$ cat config.mk
export PLATFORM = asap7
export DESIGN_NAME = act_rr_arbiter
export DESIGN_NICKNAME = d
export VERILOG_FILES = /design/src/rtl/act_rr_arbiter.sv
export SDC_FILE = /design/constraint.sdc
export NUM_CORES = 1
export LEC_CHECK = 0
export BUFFER_PORTS_ARGS = -buffer_cell BUFx2_ASAP7_75t_R
export CAP_MARGIN = 20
export CELL_PAD_IN_SITES_DETAIL_PLACEMENT = 0
export CELL_PAD_IN_SITES_GLOBAL_PLACEMENT = 1
export CORE_ASPECT_RATIO = 1.1
export CORE_MARGIN = 2
export CORE_UTILIZATION = 40
export CORNER = WC
export DETAILED_ROUTE_END_ITERATION = 12
export PLACE_DENSITY_LB_ADDON = 0.1
export SETUP_SLACK_MARGIN = 2.0
export SLEW_MARGIN = 20
export SYNTH_ARGS = -nofsm -noshare
export SYNTH_HDL_FRONTEND = slang
export SYNTH_HIERARCHICAL = 1
export SYNTH_MINIMUM_KEEP_SIZE = 0
export SYNTH_SLANG_ARGS = --single-unit
$ cat constraint.sdc
# times in ps, capacitances in fF
create_clock -name clk -period 890 [get_ports clk]
set_input_delay 44.5 -clock clk [delete_from_list [all_inputs] [get_ports clk]]
set_output_delay 44.5 -clock clk [all_outputs]
set_load 0.5 [all_outputs]
$ cat src/rtl/act_rr_arbiter.sv
// Round-robin arbiter that shares one activation stage between NUM_CH streams.
// A channel holds the grant for up to BURST_LEN beats; the output is one register stage.

module act_rr_slot #(
    parameter int DATA_WIDTH = 12,
    parameter int CH_WIDTH   = 2,
    parameter int IDX        = 0
) (
    input  logic [CH_WIDTH-1:0]   sel,
    input  logic                  en,
    input  logic [DATA_WIDTH-1:0] data,
    output logic                  ready,
    output logic [DATA_WIDTH-1:0] data_gated
);
    logic hit;

    assign hit        = (sel == CH_WIDTH'(IDX));
    assign ready      = en & hit;
    // Zero when not selected so the top can OR all slots into one mux
    assign data_gated = hit ? data : '0;
endmodule

module act_rr_arbiter #(
    parameter int NUM_CH     = 4,
    parameter int DATA_WIDTH = 12,
    parameter int BURST_LEN  = 8,
    parameter int CH_WIDTH   = $clog2(NUM_CH)
) (
    input  logic                         clk,
    input  logic                         rst,
    input  logic [NUM_CH-1:0]            arb_valid_in,
    output logic [NUM_CH-1:0]            arb_ready_in,
    input  logic [NUM_CH*DATA_WIDTH-1:0] arb_data_in,
    input  logic                         arb_ready_out,
    output logic                         arb_valid_out,
    output logic [DATA_WIDTH-1:0]        arb_data_out,
    output logic [CH_WIDTH-1:0]          arb_ch_out,
    output logic                         arb_last_out
);
    localparam int CNT_W = $clog2(BURST_LEN + 1);

    typedef enum logic {IDLE, BURST} state_t;

    state_t                state, state_n;
    logic [CH_WIDTH-1:0]   grant_ch, grant_n;
    logic [CH_WIDTH-1:0]   rr_ptr, rr_n;
    logic [CNT_W-1:0]      beat_cnt, cnt_n;

    logic                  adv, any_valid, en, xfer, at_last;
    logic [CH_WIDTH-1:0]   search_sel, sel;
    logic [DATA_WIDTH-1:0] sel_data;
    logic [NUM_CH-1:0][DATA_WIDTH-1:0] data_gated;

    function automatic logic [CH_WIDTH-1:0] next_ch(input logic [CH_WIDTH-1:0] c);
        return (c == CH_WIDTH'(NUM_CH - 1)) ? '0 : c + CH_WIDTH'(1);
    endfunction

    assign adv       = arb_ready_out | ~arb_valid_out;
    assign any_valid = |arb_valid_in;

    // First valid channel scanning upward from rr_ptr with wrap
    always_comb begin
        logic                found;
        logic [CH_WIDTH-1:0] idx;
        search_sel = rr_ptr;
        found      = 1'b0;
        idx        = '0;
        for (int i = 0; i < NUM_CH; i++) begin
            idx = CH_WIDTH'((int'(rr_ptr) + i) % NUM_CH);
            if (!found && arb_valid_in[idx]) begin
                search_sel = idx;
                found      = 1'b1;
            end
        end
    end

    assign sel = (state == BURST) ? grant_ch : search_sel;
    assign en  = ~rst & adv & ((state == BURST) | any_valid);

    for (genvar k = 0; k < NUM_CH; k++) begin : g_slot
        act_rr_slot #(
            .DATA_WIDTH (DATA_WIDTH),
            .CH_WIDTH   (CH_WIDTH),
            .IDX        (k)
        ) u_slot (
            .sel        (sel),
            .en         (en),
            .data       (arb_data_in[k*DATA_WIDTH +: DATA_WIDTH]),
            .ready      (arb_ready_in[k]),
            .data_gated (data_gated[k])
        );
    end

    always_comb begin
        sel_data = '0;
        for (int k = 0; k < NUM_CH; k++)
            sel_data = sel_data | data_gated[k];
    end

    assign xfer    = |(arb_valid_in & arb_ready_in);
    // In IDLE the accepted beat is the first of its grant
    assign at_last = (state == IDLE) ? (BURST_LEN == 1)
                                     : (beat_cnt == CNT_W'(BURST_LEN - 1));

    always_comb begin
        state_n = state;
        grant_n = grant_ch;
        rr_n    = rr_ptr;
        cnt_n   = beat_cnt;
        if (adv) begin
            case (state)
                IDLE: begin
                    if (any_valid) begin
                        grant_n = sel;
                        cnt_n   = CNT_W'(1);
                        if (BURST_LEN == 1)
                            rr_n = next_ch(sel);
                        else
                            state_n = BURST;
                    end
                end
                BURST: begin
                    if (arb_valid_in[grant_ch]) begin
                        cnt_n = beat_cnt + CNT_W'(1);
                        if (at_last) begin
                            state_n = IDLE;
                            rr_n    = next_ch(grant_ch);
                        end
                    end else begin
                        // Requester went quiet: give the grant up early
                        state_n = IDLE;
                        rr_n    = next_ch(grant_ch);
                    end
                end
                default: state_n = IDLE;
            endcase
        end
    end

    always_ff @(posedge clk) begin
        if (rst) begin
            state    <= IDLE;
            grant_ch <= '0;
            rr_ptr   <= '0;
            beat_cnt <= '0;
        end else begin
            state    <= state_n;
            grant_ch <= grant_n;
            rr_ptr   <= rr_n;
            beat_cnt <= cnt_n;
        end
    end

    always_ff @(posedge clk) begin
        if (rst) begin
            arb_valid_out <= 1'b0;
            arb_data_out  <= '0;
            arb_ch_out    <= '0;
            arb_last_out  <= 1'b0;
        end else if (adv) begin
            arb_valid_out <= xfer;
            if (xfer) begin
                arb_data_out <= sel_data;
                arb_ch_out   <= sel;
                arb_last_out <= at_last;
            end
        end
    end
endmodule
==> run_results.csv, run 1 <==
group,metric,value,unit
run,maxCapViolCount,0,
worst_setup_path,max_stage_delay,117,ps
clock_tree,cts-htree-levels,1,
worst_setup_path,worstPathRequired,949,ps
worst_setup_path,cpMostUsedCell,"AO221x2",
place,gp_congestion,0.5481,
worst_setup_path,crit_start,"rr_ptr[1]",
yosys,ys_seq_elements,25,
clock_tree,clk_pin_slew,67,ps
floorplanning,num_io_pins,75,
worst_setup_path,start_kind,"register",
yosys,syn_nets,289,
finish,drive_above_1_share,63.83,%
yosys,syn_area,29.28,um^2
routing,ant_nets,0,
floorplanning,core_area,69.98,um^2
power_and_ir_drop,swShare,35.68,%
yosys,syn-instance-count,234,
power_and_ir_drop,pwr-share-clk,11.8,%
global_routing,grt.total_usage,5.562,%
sta,fmax,1401,MHz
floorplanning,die_h,12.97,um
floorplanning,rows,32,
yosys,syn_area_per_cell,0.1251,um^2
global_routing,grt_pass1_wl,1140,um
global_routing,grt_overflow,0,
hold_path,hp-class,"in -> reg",
power_and_ir_drop,p_leak,421.4,nW
power_and_ir_drop,p_int,0.00008064,W
worst_setup_path,worstPathMaxFanout,16,
finish,areaGrowthSynthToFinish,13.35,%
finish,final_core_util,47.42,%
power_and_ir_drop,vdd_drop_max,877.8,uV
floorplanning,initial_utilization,41.83,%
power_and_ir_drop,combPwrFrac,55.9,%
sta,setup_viol,0,
sta,finalCriticalPeriod,713.8,ps
worst_setup_path,crit_type,"reg -> reg",
sta,hold_viol,0,
clock_tree,cts_buffers,3,
sta,tns,0,ps
routing,drc,0,
power_and_ir_drop,switchingPower,0.00004496,W
place,port_buffers,74,
clock_tree,cts_sinks,25,
yosys,yosys.area.top_type_share,24.90,%
floorplanning,dieArea,157.7,um^2
yosys,yosys.cell_types.count,38,
clock_tree,cts_tree,"done",
sta,skew,3.933,ps
hold_path,worstHoldStart,"rst",
worst_setup_path,regToRegStartpoint,"rr_ptr[1]",
worst_setup_path,crit_path_top_delay_cell,"AO21x1",
sta,drv_slew,0,
sta,post-route-period-util,80.20,%
clock_tree,worst_skew_pair.late_latency,75,ps
clock_tree,postCtsSetupBuffers,0,
yosys,synth.yosys.seq_area_share,24.90,%
yosys,synth_top_area_cell,"DFFHQNx1",
finish,antennaDiodeCount,0,
finish,num-fill-cells,411,
sta,tightest_slew,217.0,ps
yosys,ys_top_cells_by_area,"DFFHQNx1 (25%), AND3x2 (11%), OA211x2 (8.8%)",
sta,slew_headroom,32.19,%
clock_tree,ctsLongestPathBuffers,2,
power_and_ir_drop,p_seq_share,32.3,%
worst_setup_path,critPathCaptureType,"register",
yosys,yosys_warnings,36,
routing,drt_iter0_drc,37,
routing,post_drt_wl_per_cell,2.142,um
finish,final_nets,338,
global_routing,grt_max_degree,24,
place,hpwl,580.5,um
global_routing,grt_pass1_vias,2170,
routing,drt-pass1-iter-count,4,
worst_setup_path,path_cells,"INVx1 -> AO221x2 -> AOI21x1 -> AO21x1 -> NOR2x2 -> AND2x2 -> AO22x2 -> AO221x2 -> NAND2x2 -> OR5x2 -> OA211x2",
routing,via_per_inst,6.442,
routing,dr_total_vias,2229,
sta,rsz0062_at_grt,"no",
routing,routed_wl,741,um
power_and_ir_drop,power.density,3797,nW/um^2
worst_setup_path,cp.arrival,772,ps
clock_tree,clockRootBuffer,"BUFx2",
floorplanning,die_w,12.16,um
outcome,status,"complete, no violations",
## path summary, 6_finish.rpt
| path | depth (start not counted) | slack, ps | end |
|---|---|---|---|
| min reg2reg | 2 | 97 | beat_cnt[3] |
| max reg2reg | 11 | 176 | arb_data_out[1] |
| min | 3 | 3 | beat_cnt[3] |
| max | 11 | 176 | arb_data_out[1] |
## state kept, by name (all words and copies together) (netlist names)
register       flops
arb_ch_out         2
rr_ptr             2
arb_valid_out      1
arb_last_out       1
state              1
arb_data_out      12
grant_ch           2
beat_cnt           4
## repair_timing
item	CTS	global route
hold endpoints to repair	2	0
hold buffers	1	0
gates resized for setup	0	0
## metal layers
layer	wire [um]	GRT usage, %
M5	76	3.186
M4	84	3.250
M3	291	9.026
M2	289	12.19
M7	0	0
M6	0	0
## layout make-up
class | count | area (um^2) | share of cell area (%)
clock buffer | 4 | 0.4228 | 1.274
inverter | 31 | 1.458 | 4.394
multi-input combinational | 143 | 16.39 | 49.38
sequential | 25 | 7.290 | 21.97
tap | 64 | 1.866 | 5.624
timing repair buffer | 79 | 5.759 | 17.35
## worst max-delay path, delay by kind of cell (launching register included)
kind                   cells  cell delay (ps)
AOI/OAI and AO/OA          6              345
buffers and inverters      1               37
DFF                        1              111
and+or+nand+nor            4              201
## synthesized netlist by cell type (all sizes together)
cell type and count:
BUF 35, AO211 1, OA31 1, INV 31
NAND3 1, AO221 3, OR3 2, OR4 1
OR5 13, NAND2 9, NOR2 8, AND4 4
XOR2 1, AOI211 1, AOI21 3, AND3 40
DFFHQN 25, OA21 3, AO21 8, AND2 16
AND5 2, OR2 2, AO22 1, OAI21 1
OA211 22
## power groups by stage
| stage | sequential [W] | clock (W) | combinational (W) |
|---|---|---|---|
| 2_1_floorplan | 0.0000411 | 0 | 0.0000736 |
| 3_5_place_dp | 0.0000419 | 0 | 0.0000709 |
| 6_report | 0.0000407 | 0.0000148 | 0.0000705 |
| 3_3_place_gp | 0.0000419 | 0 | 0.0000710 |
| 5_1_grt | 0.0000412 | 0.0000160 | 0.0000747 |
| 4_1_cts | 0.0000407 | 0.0000153 | 0.0000711 |
## stage by stage
stage	hold WS, ps	setup slack [ps]	instances	total power, W	area (um^2)
after detailed placement	74.91	186.4	341	0.0001128	32.69
after global placement	74.60	187.6	341	0.0001130	32.69
after global routing	0.1265	152.8	346	0.0001318	33.18
final	2.636	176.2	346	0.0001260	33.18
after CTS	1.259	179.2	346	0.0001271	33.18
after floorplan	35.82	214.2	234	0.0001148	29.28
## placed cells by master (no fill, tap or decap), types with 2 or more instances in the layout
master,count
OR5x2,5
AND3x1,4
NOR2x1,7
OA211x2,22
OA21x2,3
OR3x1,2
AND3x4,4
AND3x2,32
AND2x4,10
DFFHQNx1,25
AO221x2,3
NAND2x1,8
OR5x1,8
AND5x1,2
OR2x4,2
BUFx2,82
AND2x2,6
INVx4,2
AO21x1,8
INVx1,28
AND4x1,3
AOI21x1,3
## logic make-up (layout without fill, tap and decap cells)
group                     after synthesis  in the layout  share of synthesized area (%)
AOI/OAI and AO/OA                      44             44                          18.08
xor gates and xnor gates                1              1                         0.5478
buffers and inverters                  66            114                          19.12
DFF                                    25             25                          24.90
and+or+nand+nor                        98             98                          37.35
Note: power is estimated with default switching activity, not from simulation.
==> run 2, diff against run 1 <==
- clock period: 890 -> 685 ps (I/O delays scaled with it)
==> run 2 against run 1 <==
Sequential share of layout area decreased by 0.25 points. Global-route usage grew 0.054 points. Routed wire length increased by 0.13%. First-iteration DRC count grew to 2.9 times the previous value. Core utilization rose by 0.54 points. Critical path type unchanged. Critical endpoint is now arb_data_out[0]. Largest cell class unchanged.
==> run_results.csv, run 2 (synthesis gave the netlist of run 1 again) <==
group,metric,value,unit
outcome,status,"complete, no violations",
worst_setup_path,path_depth,11,
clock_tree,ctsLongestPathBuffers,2,
power_and_ir_drop,p_total,0.0001650,W
routing,ant_nets,0,
clock_tree,cts-htree-levels,1,
global_routing,grt_overflow,0,
floorplanning,dieArea,157.7,um^2
worst_setup_path,crit_path_top_delay_cell,"DFFHQNx1",
routing,drc,0,
finish,largest_reg_flops,12,
power_and_ir_drop,vdd_drop_max,1106,uV
floorplanning,rows,32,
routing,routed_wl,742,um
worst_setup_path,max_stage_delay,113,ps
floorplanning,die_w,12.16,um
finish,top_regs,"arb_data_out: 12 flops, beat_cnt: 4 flops",
global_routing,grt_pass1_wl,1152,um
finish,final_common_cell,"BUFx2",
routing,m4_length,78,um
worst_setup_path,worstPathRequired,743,ps
sta,finalCriticalPeriod,658.6,ps
sta,hold_viol,0,
routing,drt-pass1-iter-count,4,
sta,skew,5.248,ps
routing,via_per_inst,6.442,
place,port_buffers,74,
finish,mostFrequentLayoutCells,"BUFx2 (86), AND3x2 (32), INVx1 (28)",
routing,post_drt_wl_per_cell,2.114,um
hold_path,hold_path_depth,3,
worst_setup_path,r2r-end,"arb_data_out[0]",
finish,top_register,"arb_data_out",
clock_tree,cts_sinks,25,
global_routing,grt_pass1_vias,2147,
worst_setup_path,crit_family,"compound AO/OA/AOI/OAI gates",
worst_setup_path,crit_type,"reg -> reg",
place,hpwl,591.9,um
sta,rsz0062_at_grt,"no",
global_routing,grt.total_usage,5.616,%
sta,post-route-period-util,96.15,%
worst_setup_path,cp.arrival,717,ps
worst_setup_path,start_kind,"register",
worst_setup_path,cpMostUsedCell,"AO221x2",
worst_setup_path,worstPathMaxFanout,15,
worst_setup_path,path_cells,"INVx1 -> AO221x2 -> AOI21x1 -> AO21x1 -> NOR2x2 -> AND2x2 -> AO22x2 -> AO221x2 -> NAND2x2 -> OR5x2 -> OA211x2",
sta,fmax,1518,MHz
place,gp_congestion,0.5618,
sta,holdWs,9.610,ps
hold_path,hp-class,"in -> reg",
clock_tree,clockRootBuffer,"BUFx2",
power_and_ir_drop,p_leak,427.5,nW
routing,drt_iter0_drc,109,
sta,slew_headroom,33.43,%
clock_tree,cts_tree,"done",
routing,wl_m3,266,um
finish,final_nets,343,
run,maxCapViolCount,0,
clock_tree,cts_buffers,3,
worst_setup_path,regToRegStartpoint,"rr_ptr[1]",
clock_tree,clk_pin_slew,68,ps
floorplanning,initial_utilization,41.83,%
sta,tightest_slew,213.0,ps
finish,antennaDiodeCount,0,
routing,dr_total_vias,2261,
floorplanning,die_h,12.97,um
finish,areaGrowthSynthToFinish,14.64,%
finish,num-fill-cells,423,
hold_path,worstHoldStart,"arb_ready_out",
power_and_ir_drop,power.density,4916,nW/um^2
sta,setup_viol,0,
sta,drv_slew,0,
finish,drive_above_1_share,64.46,%
routing,m2Wirelength,302,um
worst_setup_path,path_buf_inv,1,
worst_setup_path,critPathCaptureType,"register",
worst_setup_path,ff2ff_setup_slack,26,ps
floorplanning,num_io_pins,75,
hold_path,holdPathEnd,"arb_valid_out",
worst_setup_path,worst_r2r_path_depth,11,
global_routing,grt_max_degree,24,
sta,tns,0,ps
floorplanning,core_area,69.98,um^2
clock_tree,worst_skew_pair.late_latency,75,ps
## run 2: cell types whose count changed in the layout (fill, tap and decap cells not counted), sizes merged
cell,previous run,this run
BUF,83,88
## run 2: metal layers
layer / up-vias / global-route usage, % / part of all wire, %
M1: 915 / - / -
M2: 1142 / 12.62 / 41
M3: 142 / 8.657 / 36
M4: 62 / 2.675 / 11
M5: 0 / 4.100 / 13
M6: 0 / 0 / 0
M7: - / 0 / 0
## run 2: area by class of cell
type	count	area, um^2	area share [%]
clock buffer	4	0.4228	1.260
multi-input combinational	143	16.39	48.83
inverter	31	1.458	4.344
sequential	25	7.290	21.72
timing repair buffer	84	6.138	18.29
tap	64	1.866	5.560
## run 2: per-stage QoR
step | instance area (um^2) | setup WS [ps] | utilization (%) | instances
floorplan | 29.28 | 9.216 | - | 234
global placement | 32.98 | 29.75 | 47.13 | 345
detailed placement | 32.98 | 22.75 | 47.13 | 345
CTS | 33.55 | 16.27 | 47.94 | 351
global route | 33.56 | 2.415 | 47.96 | 351
finish | 33.56 | 26.37 | 47.96 | 351
## run 2: repair_timing
action	CTS	global route
gates resized for setup	0	1
setup endpoints to repair	0	5
hold endpoints to repair	2	0
setup buffers	0	0
hold buffers	2	0
## run 2: report_power, final
part           internal [W]  switching (W)  leakage, nW
combinational     0.0000489      0.0000437          352
sequential        0.0000486     0.00000412         68.2
clock            0.00000838      0.0000109         7.07
total              0.000106      0.0000587          428
## run 2: worst max path at each step
stage	from	to
floorplan	rr_ptr[1]	arb_data_out[4]
global placement	state	arb_data_out[1]
detailed placement	state	arb_data_out[1]
CTS	state	arb_data_out[1]
global route	rr_ptr[1]	arb_data_out[7]
finish	rr_ptr[1]	arb_data_out[0]
## run 2: worst register-to-register path, stage by stage (launching register included)
cell,delay (ps)
DFFHQNx1,113
INVx1,39
AO221x2,62
AOI21x1,24
AO21x1,72
NOR2x2,36
AND2x2,38
AO22x2,39
AO221x2,69
NAND2x2,54
OR5x2,57
OA211x2,38
==> run 3, diff against run 2 <==
--- a/config.mk
+++ b/config.mk
@@ -11,5 +11,4 @@
 export CELL_PAD_IN_SITES_GLOBAL_PLACEMENT = 1
 export CORE_ASPECT_RATIO = 1.1
-export CORE_MARGIN = 2
 export CORE_UTILIZATION = 40
 export CORNER = WC
==> constraint.sdc (replaced) <==
# times in ps, capacitances in fF
create_clock -name clk -period 685 [get_ports clk]
set_input_delay 34.25 -clock clk [delete_from_list [all_inputs] [get_ports clk]]
set_output_delay 34.25 -clock clk [all_outputs]
set_load 5 [all_outputs]
==> run 3 against run 2 <==
Fmax is 1.0% higher. Total power is 5.2% higher. Combinational power is 13% higher. Global-route usage is 1.8 points higher. Design area is 0.35% lower. Clock power is 21% lower. Final cell count stayed put. Critical path depth is 1 lower. Clock skew is 1.6 ps higher. First-iteration DRC count is 41% lower. Highest routed layer unchanged.
==> run_results.csv, run 3 (synthesis gave the netlist of run 1 again) <==
group,metric,value,unit
routing,drc,0,
clock_tree,ctsLongestPathBuffers,2,
sta,hold_viol,0,
finish,drive_above_1_share,64.81,%
floorplanning,initial_utilization,41.83,%
routing,via_per_inst,6.399,
finish,areaGrowthSynthToFinish,14.24,%
routing,ant_nets,0,
sta,tightest_slew,203.5,ps
global_routing,grt_use_m4,2.942,%
finish,antennaDiodeCount,0,
worst_setup_path,critPathCaptureType,"register",
finish,final_common_cell,"BUFx2",
sta,setup_viol,0,
global_routing,use_m3,11.58,%
place,gp_congestion,0.5355,
global_routing,top_usage_layer,"M2",
routing,dr_total_vias,2246,
clock_tree,worst_skew_pair.late_latency,76,ps
clock_tree,cts_tree,"done",
floorplanning,core_area,69.98,um^2
clock_tree,cts_resized,0,
power_and_ir_drop,power.density,5190,nW/um^2
routing,routed_wl,670,um
finish,mostFrequentLayoutCells,"BUFx2 (88), AND3x2 (32), INVx1 (28)",
sta,slew_headroom,36.40,%
worst_setup_path,worst_r2r_path_depth,10,
sta,finalCriticalPeriod,652.1,ps
worst_setup_path,ff2ff_setup_slack,33,ps
clock_tree,clk_pin_slew,69,ps
sta,post-route-period-util,95.20,%
sta,skew,6.837,ps
place,port_buffers,74,
sta,rsz0062_at_grt,"no",
clock_tree,cts_buffers,3,
sta,tns,0,ps
worst_setup_path,cp.arrival,708,ps
global_routing,global_route.usage.m2,17.88,%
global_routing,grt_pass1_wl,1051,um
hold_path,hold_path_depth,3,
worst_setup_path,worstPathMaxFanout,15,
worst_setup_path,regToRegStartpoint,"state",
routing,post_drt_wl_per_cell,1.909,um
hold_path,worstHoldStart,"arb_ready_out",
floorplanning,die_w,10.16,um
floorplanning,num_io_pins,75,
hold_path,holdPathEnd,"arb_valid_out",
floorplanning,dieArea,111.5,um^2
routing,drt-pass1-iter-count,3,
finish,top_regs,"arb_data_out: 12 flops, beat_cnt: 4 flops",
place,hpwl,520.2,um
worst_setup_path,worstPathRequired,741,ps
worst_setup_path,r2r-end,"arb_data_out[1]",
outcome,status,"complete, no violations",
worst_setup_path,crit_type,"reg -> reg",
global_routing,grt_max_degree,24,
routing,drt_iter0_drc,64,
hold_path,hp-class,"in -> reg",
finish,final_nets,343,
clock_tree,clockRootBuffer,"BUFx2",
clock_tree,cts_sinks,25,
finish,largest_reg_flops,12,
floorplanning,die_h,10.97,um
global_routing,grt.total_usage,7.414,%
floorplanning,rows,32,
global_routing,grt_pass1_vias,2190,
sta,fmax,1534,MHz
finish,top_register,"arb_data_out",
finish,final_core_util,47.79,%
clock_tree,cts-htree-levels,1,
power_and_ir_drop,p_leak,424.6,nW
run,maxCapViolCount,0,
sta,drv_slew,0,
global_routing,grt_overflow,0,
worst_setup_path,start_kind,"register",
power_and_ir_drop,vdd_drop_max,1237,uV
==> run 3: changes by cell type in the layout (fill, tap and decap cells not counted) <==
cell / delta
BUFx2: +2
AO21x1: -1
AO21x2: +1
BUFx10: -1
BUFx3: -1
INVx2: -1
INVx3: +1
==> run 3: repair_timing <==
action / 4_1_cts / 5_1_grt
endpoints found under the setup margin: 0 / 0
hold buffers: 2 / 0
setup buffers: 0 / 0
hold endpoints to repair: 2 / 0
==> run 3: worst max path at each step <==
stage                from               to  slack [ps]  cells past startpoint
global placement    state  arb_data_out[7]          54                     10
CTS                 state  arb_data_out[0]          35                     10
detailed placement  state  arb_data_out[1]          47                     10
floorplan           state  arb_data_out[3]          10                     13
global route        state  arb_data_out[0]          16                     10
finish              state  arb_data_out[1]          33                     10
==> run 3: metal layers <==
| metal | wire length, um | share of wire [%] |
|---|---|---|
| M7 | 0 | 0 |
| M6 | 0 | 0 |
| M5 | 67 | 10 |
| M4 | 63 | 9.4 |
| M3 | 262 | 39 |
| M2 | 277 | 41 |
==> run 3: final cells by class <==
| cell class | instances | area, um^2 |
|---|---|---|
| Inverter | 31 | 1.473 |
| Tap cell | 64 | 1.866 |
| Timing Repair Buffer | 84 | 6.124 |
| Fill cell | 420 | 36.54 |
| Sequential cell | 25 | 7.290 |
| Clock buffer | 4 | 0.2916 |
| Multi-Input combinational cell | 143 | 16.40 |
==> run 3: metrics by stage <==
step | hold slack (ps) | cells | setup WS, ps | cell area [um^2] | power (W)
4_1_cts | 6.421 | 351 | 34.88 | 33.45 | 0.0001745
2_1_floorplan | 25.57 | 234 | 9.912 | 29.31 | 0.0001617
3_3_place_gp | 64.52 | 345 | 54.18 | 33.01 | 0.0001603
5_1_grt | 3.593 | 351 | 15.82 | 33.45 | 0.0001805
3_5_place_dp | 65.18 | 345 | 46.64 | 33.01 | 0.0001602
6_report | 7.920 | 351 | 32.91 | 33.45 | 0.0001736
==> run 3: worst max-delay path, stage by stage, from the launching register on <==
cell	delay [ps]
DFFHQNx1	120
OA211x2	76
OR5x1	79
INVx3	32
INVx4	29
AND3x2	36
AO22x2	38
AO221x2	69
NAND2x2	54
OR5x2	56
OA211x2	38
==> run 3: power by group <==
| part | internal [W] | total [W] | switching (W) |
|---|---|---|---|
| sequential | 0.0000486 | 0.0000534 | 0.00000470 |
| combinational | 0.0000492 | 0.000105 | 0.0000553 |
| clock | 0.00000466 | 0.0000153 | 0.0000107 |
| total | 0.000102 | 0.000174 | 0.0000707 |
